==> config.mk <==
export PLATFORM = ihp-sg13g2
export DESIGN_NAME = cla_issue_ctrl
export DESIGN_NICKNAME = d
export VERILOG_FILES = /design/src/rtl/cla_pkg.sv /design/src/rtl/opnd_fifo.sv /design/src/rtl/cla_issue_ctrl.sv
export SDC_FILE = /design/constraint.sdc
export NUM_CORES = 1
export LEC_CHECK = 0
export BUFFER_PORTS_ARGS = -buffer_cell sg13g2_buf_2
export CORE_ASPECT_RATIO = 0.75
export CORE_MARGIN = 17
export CORE_UTILIZATION = 52
export DETAILED_ROUTE_END_ITERATION = 8
export MAX_ROUTING_LAYER = Metal4
export PLACE_DENSITY = 0.83
export REMOVE_ABC_BUFFERS = 1
export SYNTH_ARGS = -nofsm -noshare
export SYNTH_HDL_FRONTEND = slang
export SYNTH_SLANG_ARGS = --single-unit
==> constraint.sdc <==
create_clock -name clk -period 1.1 [get_ports clk]
set_input_delay 0.165 -clock clk [delete_from_list [all_inputs] [get_ports clk]]
set_output_delay 0.165 -clock clk [all_outputs]
set_load 0.01 [all_outputs]
==> src/rtl/cla_pkg.sv <==
// Shared definitions for the CLA issue/collect controller.
package cla_pkg;

    localparam int DEF_WIDTH = 16;
    localparam int DEF_LAT   = 4;

    // Controller states; encoding is fixed so it can be probed by name.
    typedef enum logic [1:0] {
        IDLE = 2'd0,
        HOLD = 2'd1,
        DONE = 2'd2
    } state_e;

    // Hold counter must be able to reach LAT.
    function automatic int cnt_w(input int lat);
        return $clog2(lat + 1);
    endfunction

endpackage

==> src/rtl/opnd_fifo.sv <==
// Operand-pair FIFO: entry = {a, b}, registered pointers, no fall-through.
module opnd_fifo #(
    parameter int WIDTH = 16,
    parameter int DEPTH = 4,
    localparam int PW   = $clog2(DEPTH),
    localparam int CW   = $clog2(DEPTH + 1)
) (
    input  logic               clk,
    input  logic               rst,
    input  logic               push,
    input  logic               pop,
    input  logic [2*WIDTH-1:0] din,
    output logic [2*WIDTH-1:0] dout,
    output logic               full,
    output logic               empty,
    output logic [CW-1:0]      count
);

    logic [2*WIDTH-1:0] mem_q [DEPTH];
    logic [PW-1:0]      wr_ptr_q;
    logic [PW-1:0]      rd_ptr_q;
    logic [CW-1:0]      count_q;

    assign dout  = mem_q[rd_ptr_q];
    assign full  = (count_q == CW'(DEPTH));
    assign empty = (count_q == '0);
    assign count = count_q;

    // Storage: written on push only, contents are don't-care until pushed.
    always_ff @(posedge clk) begin
        if (push) begin
            mem_q[wr_ptr_q] <= din;
        end
    end

    // Pointers wrap naturally since DEPTH is a power of two.
    always_ff @(posedge clk) begin
        if (rst) begin
            wr_ptr_q <= '0;
            rd_ptr_q <= '0;
            count_q  <= '0;
        end else begin
            if (push) wr_ptr_q <= wr_ptr_q + 1'b1;
            if (pop)  rd_ptr_q <= rd_ptr_q + 1'b1;
            count_q <= count_q + CW'(push) - CW'(pop);
        end
    end

endmodule

==> src/rtl/cla_issue_ctrl.sv <==
// Issue/collect wrapper for the pipelined CLA: queues operand pairs, holds
// one pair on the adder for the carry-pipeline depth, captures the sum.
module cla_issue_ctrl
    import cla_pkg::*;
#(
    parameter int WIDTH = DEF_WIDTH,
    parameter int LAT   = DEF_LAT,
    parameter int DEPTH = 4
) (
    input  logic             clk,
    input  logic             rst,
    input  logic             in_valid,
    output logic             in_ready,
    input  logic [WIDTH-1:0] in_a,
    input  logic [WIDTH-1:0] in_b,
    output logic [WIDTH-1:0] add_a,
    output logic [WIDTH-1:0] add_b,
    input  logic [WIDTH:0]   add_s,
    output logic             out_valid,
    input  logic             out_ready,
    output logic [WIDTH:0]   out_sum
);

    localparam int CNT_W = cnt_w(LAT);
    localparam int CW    = $clog2(DEPTH + 1);

    state_e             state_q;
    logic [CNT_W-1:0]   cnt_q;
    logic [WIDTH-1:0]   add_a_q, add_b_q;
    logic [WIDTH:0]     out_sum_q;
    logic               out_valid_q;

    logic               push, load;
    logic               fifo_full, fifo_empty;
    logic [CW-1:0]      fifo_cnt;
    logic [2*WIDTH-1:0] head;
    logic               unused_fifo_cnt;

    // Occupancy is tracked via full/empty only.
    assign unused_fifo_cnt = ^fifo_cnt;

    // No bypass: a same-cycle pop never opens a slot for a push.
    assign in_ready = !rst && !fifo_full;
    assign push     = in_valid && in_ready;

    // A new pair goes onto the adder from IDLE, or from DONE as the result leaves.
    assign load = !fifo_empty &&
                  ((state_q == IDLE) || ((state_q == DONE) && out_ready));

    opnd_fifo #(.WIDTH(WIDTH), .DEPTH(DEPTH)) u_fifo (
        .clk   (clk),
        .rst   (rst),
        .push  (push),
        .pop   (load),
        .din   ({in_a, in_b}),
        .dout  (head),
        .full  (fifo_full),
        .empty (fifo_empty),
        .count (fifo_cnt)
    );

    assign add_a     = add_a_q;
    assign add_b     = add_b_q;
    assign out_sum   = out_sum_q;
    assign out_valid = out_valid_q;

    // Issue FSM: load a pair, wait LAT+1 edges for the carry tree, capture, hand off.
    always_ff @(posedge clk) begin
        if (rst) begin
            state_q     <= IDLE;
            cnt_q       <= '0;
            add_a_q     <= '0;
            add_b_q     <= '0;
            out_sum_q   <= '0;
            out_valid_q <= 1'b0;
        end else begin
            if (load) begin
                add_a_q <= head[2*WIDTH-1:WIDTH];
                add_b_q <= head[WIDTH-1:0];
            end
            unique case (state_q)
                IDLE: begin
                    if (load) begin
                        state_q <= HOLD;
                        cnt_q   <= '0;
                    end
                end
                HOLD: begin
                    if (cnt_q == CNT_W'(LAT)) begin
                        out_sum_q   <= add_s;
                        out_valid_q <= 1'b1;
                        state_q     <= DONE;
                    end else begin
                        cnt_q <= cnt_q + 1'b1;
                    end
                end
                DONE: begin
                    if (out_ready) begin
                        out_valid_q <= 1'b0;
                        cnt_q       <= '0;
                        state_q     <= load ? HOLD : IDLE;
                    end
                end
                default: state_q <= IDLE;
            endcase
        end
    end

endmodule
[Word-level counts from Yosys, hierarchy flattened]
Memories as Yosys holds them, arrays and structs flattened. A register that Yosys moved wholly into a read port is not among the register bits.
Index checks and enable logic that the tools add are counted.
Cells by class
  add/subtract/negate cells: 5
  equality and inequality tests: 8
  mux-type cells: 14
  reductions and logical operators: 16
Operator list (count)
  two-way mux 3 bit: 3
  case mux 3 bit (3 select lines): 1
  != test 2 bit (second input constant): 4
  == test 3 bit (second input constant): 2
  two-way mux 2 bit: 3
  case mux 2 bit (3 select lines): 1
  AND reduction 3 bit: 2
  two-way mux 1 bit: 5
  adder 2 x 1 -> 2 bit (second input constant): 2
  logical AND 1 bit: 4
  AND reduction 4 bit: 1
  adder 3 x 1 -> 3 bit: 1
  adder 3 x 1 -> 3 bit (second input constant): 1
  zero test 1 bit: 3
  zero test 3 bit: 1
  nonzero test 3 bit: 1
  subtractor 3 x 1 -> 3 bit: 1
  == test 2 x 1 -> 1 bit (second input constant): 1
  == test 2 bit (second input constant): 1
  zero test 2 bit: 1
  case mux 1 bit (2 select lines): 1
  AND reduction 2 bit: 1
  nonzero test 2 bit: 1
  logical OR 1 bit: 1
Storage, ports and cells
  flip-flop bits (word level): 30
  memory bits (writable): 128
  bits of input ports: 53
  output and inout bits: 51
  memories: 1
Memory list
  u_fifo.mem_q: depth 4, width 32, rd ports 1, clocked after Yosys merged registers in 1, wr ports 1, line opnd_fifo.sv:19  | logic [2*WIDTH-1:0] mem_q [DEPTH];

[Depth between registers and ports, before layout]
  depth after elaboration: 7
  gate-level depth with buffers: 8
  depth with buffers taken out: 4

[Hierarchy]
A second synthesis with hierarchy kept.
Unflattened totals
  cell total of the unflattened synthesis: 623
  area total of the unflattened synthesis: 15790.7 um^2
By module, submodules not included
  opnd_fifo: times used 1, cells an instance 358, area each 11002.5 um^2
  cla_issue_ctrl: times used 1, cells an instance 265, area each 4788.2 um^2

[Worst setup path before layout]
No wires, ideal clock.
  path kind: register to register
  from: reg u_fifo.count_q[0] (netlist: u_fifo.count[0])
  to: mem u_fifo.mem_q[3][10] (netlist name)
  arrival: 1.037 ns
  data required time: 0.978 ns
  path slack: -0.058 ns
  stages on the path, launching flop included: 8
  buffers on the path: 3
  clock period less this slack: 1.158 ns
  path through: dfrbpq_1 -> buf_16 -> nand2b_2 -> o21ai_1 -> buf_4 -> nor3_2 -> buf_8 -> mux2_1
On the way
  word-level cells in the longest chain between the ends: 6
RTL lines
  start, declared: line opnd_fifo.sv:22  | logic [CW-1:0] count_q;
  start signal, assigned: line opnd_fifo.sv:45  | count_q <= count_q + CW'(push) - CW'(pop);
  == test 3 bit: line opnd_fifo.sv:25  | assign full = (count_q == CW'(DEPTH));
  zero test 1 bit: line cla_issue_ctrl.sv:43  | assign in_ready = !rst && !fifo_full;
  logical AND 1 bit: line cla_issue_ctrl.sv:43
  logical AND 1 bit: line cla_issue_ctrl.sv:44  | assign push = in_valid && in_ready;
  two-way mux 1 bit: line opnd_fifo.sv:31  | if (push) begin
  two-way mux 1 bit (not written as such): line opnd_fifo.sv:32  | mem_q[wr_ptr_q] <= din;
  end, declared: line opnd_fifo.sv:19
No other way between the ends.

[Final worst setup path]
  from: reg u_fifo.count_q[0] (netlist: u_fifo.count[0])
  to: mem u_fifo.mem_q[3][25] (netlist name)
Same word-level chain as after synthesis.

==> impl_results.html <==
<table>
<tr><th>Metric</th><th>Value</th></tr>
<tr><th colspan="2">Run status</th></tr>
<tr><td>Status</td><td>finished, violations left</td></tr>
<tr><td>Failing checks</td><td>fanout limit, setup timing</td></tr>
<tr><th colspan="2">Setup path</th></tr>
<tr><td>Destination of the worst register-to-register timing path</td><td>u_fifo.mem_q[3][25]$_DFFE_PP_</td></tr>
<tr><td>Most used cell along the critical path</td><td>sg13g2_buf_8</td></tr>
<tr><td>Worst setup endpoint</td><td>u_fifo.mem_q[3][25]$_DFFE_PP_</td></tr>
<tr><td>CP max FO</td><td>8</td></tr>
<tr><td>R2R depth</td><td>7</td></tr>
<tr><td>Cell with the largest stage delay on the worst path</td><td>sg13g2_dfrbpq_1</td></tr>
<tr><td>Crit end category</td><td>flip-flop</td></tr>
<tr><td>CP startpoint kind</td><td>flip-flop</td></tr>
<tr><td>Data required time of the worst path</td><td>1.36 ns</td></tr>
<tr><td>Setup slack of the worst register-to-register path</td><td>-0.07 ns</td></tr>
<tr><td>Cell-by-cell listing of the critical path</td><td>nand2b_2 -&gt; o21ai_1 -&gt; buf_8 -&gt; nor3_2 -&gt; buf_8 -&gt; buf_1 -&gt; mux2_1</td></tr>
<tr><td>Number of buffer and inverter instances along the worst setup path</td><td>3</td></tr>
<tr><td>Type of the setup path with the least slack</td><td>flip-flop to flip-flop</td></tr>
<tr><td>Data arrival time of the worst path</td><td>between 1 and 1.5 ns</td></tr>
<tr><td>Launching point of the worst reg2reg path</td><td>u_fifo.count[0]$_SDFF_PP0_</td></tr>
<tr><td>Worst stage delay on the critical path</td><td>0.18 ns</td></tr>
<tr><td>Start point of the critical path</td><td>u_fifo.count[0]$_SDFF_PP0_</td></tr>
<tr><td>Cell family with the largest share of critical-path delay</td><td>buffers and inverters</td></tr>
<tr><td>Critical path depth in cells</td><td>7</td></tr>
<tr><th colspan="2">Synth</th></tr>
<tr><td>Combinational family with the most area after synthesis</td><td>multiplexers</td></tr>
<tr><td>Xor/xnor cell area share of the yosys netlist</td><td>0.0931%</td></tr>
<tr><td>Yosys Warn Count</td><td>1</td></tr>
<tr><td>Gate Count Post-Synth</td><td>630</td></tr>
<tr><td>Portion of the post-synthesis area used by sequential elements</td><td>59.7%</td></tr>
<tr><td>Most common library cells after synthesis</td><td>sg13g2_dfrbpq_1, sg13g2_mux2_1, sg13g2_a21oi_1, sg13g2_nand2b_1, sg13g2_nand2_1</td></tr>
<tr><td>Leading cell types by total area after synthesis</td><td>sg13g2_dfrbpq_1, sg13g2_mux2_1, sg13g2_mux4_1</td></tr>
<tr><td>Flop and latch count out of synthesis</td><td>190</td></tr>
<tr><td>Cell type contributing the most total cell area after synthesis</td><td>sg13g2_dfrbpq_1</td></tr>
<tr><td>Unique masters post-synth</td><td>33</td></tr>
<tr><td>Post-Synthesis Cell Area</td><td>around 16000 um^2</td></tr>
<tr><td>Post-synthesis mux area share</td><td>between 20% and 30%</td></tr>
<tr><td>Post-synthesis area per instance</td><td>~25 um^2</td></tr>
<tr><td>Most common flop cell mapped by yosys</td><td>sg13g2_dfrbpq_1</td></tr>
<tr><td>Simple-Gate Fraction of Synth Area</td><td>8.36%</td></tr>
<tr><td>Area fraction of the dominant cell type after synthesis</td><td>about three fifths</td></tr>
<tr><td>Area fraction in compound gates after synthesis</td><td>4.10%</td></tr>
<tr><td>Cell with the most instances after synthesis</td><td>sg13g2_dfrbpq_1</td></tr>
<tr><th colspan="2">Detailed routing</th></tr>
<tr><td>Vias per std cell</td><td>5.37</td></tr>
<tr><td>Per-cell routed wire length</td><td>26.7 um</td></tr>
<tr><td>Total via count after detailed routing</td><td>5703</td></tr>
<tr><td>Starting DRT DRC Count</td><td>197</td></tr>
<tr><td>First-pass iteration count of the detailed router</td><td>4</td></tr>
<tr><td>DRC violations left</td><td>0</td></tr>
<tr><td>Routed WL</td><td>28.4 mm</td></tr>
<tr><td>Final ANT Viol Nets</td><td>0</td></tr>
<tr><th colspan="2">Min path</th></tr>
<tr><td>Class of the most critical hold timing path</td><td>input pin to flip-flop</td></tr>
<tr><th colspan="2">Floorplan</th></tr>
<tr><td>Total core area</td><td>29400 um^2</td></tr>
<tr><td>Chip height</td><td>184 um</td></tr>
<tr><td>Top-Level Pins</td><td>104</td></tr>
<tr><td>Die X-Extent</td><td>234 um</td></tr>
<tr><td>Well tap count</td><td>0</td></tr>
<tr><td>Initial core utilization</td><td>53.1%</td></tr>
<tr><td>Die ar.</td><td>43000 um^2</td></tr>
<tr><td>Placement row count</td><td>39</td></tr>
<tr><th colspan="2">STA</th></tr>
<tr><td>Top achievable clock speed</td><td>between 0.8 and 0.9 GHz</td></tr>
<tr><td>Number of max-fanout violations in the final report</td><td>1</td></tr>
<tr><td>Number of max-slew violations in the final report</td><td>0</td></tr>
<tr><td>Final Cycle Share</td><td>106%</td></tr>
<tr><td>Worst slack on hold paths</td><td>0.0221 ns</td></tr>
<tr><td>Setup WS post-layout</td><td>-0.0690 ns</td></tr>
<tr><td>Relative slew slack</td><td>89.9%</td></tr>
<tr><td>Transition time of the tightest slew-check pin</td><td>0.253 ns</td></tr>
<tr><td>Number of failing hold endpoints at the final stage</td><td>0</td></tr>
<tr><td>RSZ-0062 raised after global routing</td><td>yes</td></tr>
<tr><td>Final setup violation count</td><td>88</td></tr>
<tr><td>Largest clock skew in the final design</td><td>0.00662 ns</td></tr>
<tr><td>Total negative setup slack</td><td>-2.80 ns</td></tr>
<tr><td>Final critical-path required period</td><td>1.17 ns</td></tr>
<tr><th colspan="2">Layout</th></tr>
<tr><td>Nets</td><td>1116</td></tr>
<tr><td>Antenna Cells</td><td>0</td></tr>
<tr><td>Fillers</td><td>between 1000 and 1500</td></tr>
<tr><td>Share of final-layout standard cells stronger than drive strength 1</td><td>between 20% and 30%</td></tr>
<tr><td>Layout-stage area growth over the synthesis result</td><td>35.7%</td></tr>
<tr><td>Final Instance Area</td><td>21200 um^2</td></tr>
<tr><th colspan="2">Clock network</th></tr>
<tr><td>Clock-pin slew on the worst setup and hold paths</td><td>0.03 ns</td></tr>
<tr><td>Number of CTS-inserted buffers</td><td>49</td></tr>
<tr><td>TritonCTS clock tree</td><td>done</td></tr>
<tr><td>H-tree lvl count</td><td>5</td></tr>
<tr><td>Num Clock Sinks</td><td>190</td></tr>
<tr><td>Clock insertion delay at the later pin of the skew report</td><td>0.37 ns</td></tr>
<tr><td>Longest Clk Path Bufs</td><td>3</td></tr>
<tr><td>Clock root buffer</td><td>sg13g2_buf_8</td></tr>
<tr><th colspan="2">Pwr</th></tr>
<tr><td>P_leak</td><td>712 nW</td></tr>
<tr><td>Switching component of the power</td><td>about 3.6 mW</td></tr>
<tr><td>Worst voltage drop across the vdd grid</td><td>25.2 mV</td></tr>
<tr><td>Power share of the sequential group</td><td>56.6%</td></tr>
<tr><td>Pwr Total</td><td>21.0 mW</td></tr>
<tr><td>Clock network fraction of total power</td><td>30.5%</td></tr>
<tr><td>Cell-internal power</td><td>17.4 mW</td></tr>
<tr><td>Power density cells</td><td>994 nW/um^2</td></tr>
<tr><td>Switching part of the total power</td><td>between 15 and 20%</td></tr>
<tr><td>Share of power burned in combinational logic</td><td>12.8%</td></tr>
<tr><th colspan="2">Flow run</th></tr>
<tr><td>Reported max-cap violation count</td><td>0</td></tr>
<tr><th colspan="2">Place</th></tr>
<tr><td>Dpl hpwl</td><td>between 15 and 20 mm</td></tr>
<tr><td>Gpl congestion</td><td>0.614</td></tr>
<tr><td>Standard cell area after detailed placement</td><td>18300 um^2</td></tr>
<tr><td>Count of port buffers added during placement</td><td>a little over 100</td></tr>
<tr><th colspan="2">Global routing</th></tr>
<tr><td>Aggregate global routing overflow</td><td>0</td></tr>
<tr><td>Initial antenna violation count</td><td>0</td></tr>
<tr><td>First-pass GRT wire length</td><td>43.1 mm</td></tr>
<tr><td>Largest net degree at the start of global routing</td><td>17</td></tr>
<tr><td>Total global routing track utilization</td><td>11.8%</td></tr>
<tr><td>Vias in the first global route</td><td>6310</td></tr>
</table>
-- power groups by stage --
| stage | clock network (mW) | logic (mW) | registers, mW |
|---|---|---|---|
| after CTS | 6.47 | 2.56 | 11.9 |
| after floorplan | 0 | 1.77 | 11.9 |
| after global routing | 6.77 | 2.90 | 12.0 |
| after detailed placement | 0 | 2.40 | 12.0 |
| final | 6.43 | 2.69 | 11.9 |
| after global placement | 0 | 2.35 | 11.9 |
-- flip-flops by register name (all words and copies together) (netlist names) --
register         count
add_a               16
u_fifo.wr_ptr_q      2
out_valid            1
u_fifo.count         3
u_fifo.rd_ptr_q      2
state_q              2
cnt_q                3
u_fifo.mem_q       128
add_b               16
out_sum             17
-- cell type report --
type	count	area [um^2]	share of cell area (%)
clock buffers	49	1500	7.11
repair buffers	241	3320	15.7
inverters	10	56.2	0.266
flip-flops and latches	190	9310	44.0
multi-input cells	381	5570	26.3
clock inverters	2	10.9	0.0515
tie cells	190	1380	6.52
-- layer usage --
metal / global-route usage, % / routed length [um]
Metal5: - / 0
Metal3: 13.7 / 12200
Metal4: 0.0307 / 203
Metal2: 21.0 / 16000
-- through the flow --
stage          setup slack [ns]  cells  utilization, %
2_1_floorplan             -1.45    771               -
3_3_place_gp             -0.158    954            62.2
3_5_place_dp             -0.163    954            62.2
4_1_cts                 -0.0346   1052            70.4
5_1_grt                  -0.138   1063            72.0
6_report                -0.0690   1063            72.0
-- how the worst min path moves through the flow --
stage,start,endpoint,slack [ns],depth (start not counted)
6_report,in_b[5],u_fifo.mem_q[3][5]$_DFFE_PP_,0.02,2
5_1_grt,in_b[5],u_fifo.mem_q[3][5]$_DFFE_PP_,0.005,2
4_1_cts,in_a[4],u_fifo.mem_q[3][20]$_DFFE_PP_,0.0004,2
3_5_place_dp,out_sum[12]$_SDFFE_PP0P_,out_sum[12]$_SDFFE_PP0P_,0.30,2
3_3_place_gp,out_sum[3]$_SDFFE_PP0P_,out_sum[3]$_SDFFE_PP0P_,0.29,2
2_1_floorplan,rst,add_a[0]$_SDFFE_PP0P_,0.22,1
-- timing repair --
item                       CTS  global route
gates resized for setup     16            41
setup buffers                4             8
hold endpoints to repair    84             4
hold buffers                43             3
pin swaps                    1            11
setup endpoints to repair  101           175
-- worst reg2reg max path, stage by stage (launching register included) --
cell and delay [ns]:
sg13g2_dfrbpq_1 0.18, sg13g2_nand2b_2 0.09, sg13g2_o21ai_1 0.09, sg13g2_buf_8 0.11, sg13g2_nor3_2 0.17, sg13g2_buf_8 0.15, sg13g2_buf_1 0.09, sg13g2_mux2_1 0.17
-- logic make-up (layout without fill, tap and decap cells) --
family	count (synthesis)	count (layout)
buffers and inverters	58	302
other	1	190
AND/OR/NAND/NOR	150	150
flip-flops	190	190
XOR/XNOR	1	1
AO/OA/AOI/OAI	69	69
multiplexers	161	161
-- placed cells by master (no fill, tap or decap) --
master	n
sg13g2_o21ai_1	8
sg13g2_xnor2_1	1
sg13g2_buf_1	28
sg13g2_inv_1	11
sg13g2_buf_4	8
sg13g2_nor2b_2	1
sg13g2_nor4_1	4
sg13g2_dfrbpq_1	187
sg13g2_mux2_2	4
sg13g2_dfrbpq_2	3
sg13g2_a22oi_1	2
sg13g2_inv_2	1
sg13g2_mux2_1	125
sg13g2_a21oi_2	4
sg13g2_nand4_1	3
sg13g2_nor2_1	10
sg13g2_a21oi_1	53
sg13g2_nand3b_1	1
sg13g2_nor2_2	1
sg13g2_nand2_1	51
sg13g2_nand2b_1	55
sg13g2_dlygate4sd3_1	46
sg13g2_nor3_1	5
sg13g2_buf_2	120
sg13g2_a21o_1	1
sg13g2_mux4_1	32
sg13g2_nand2b_2	1
sg13g2_buf_8	61
sg13g2_nor2b_1	5
sg13g2_nor3_2	5
sg13g2_and2_1	1
sg13g2_or3_1	1
sg13g2_buf_16	27
sg13g2_nand3_1	4
sg13g2_a221oi_1	1
sg13g2_or3_2	2
sg13g2_tiehi	190
(Power assumes the default switching activity.)
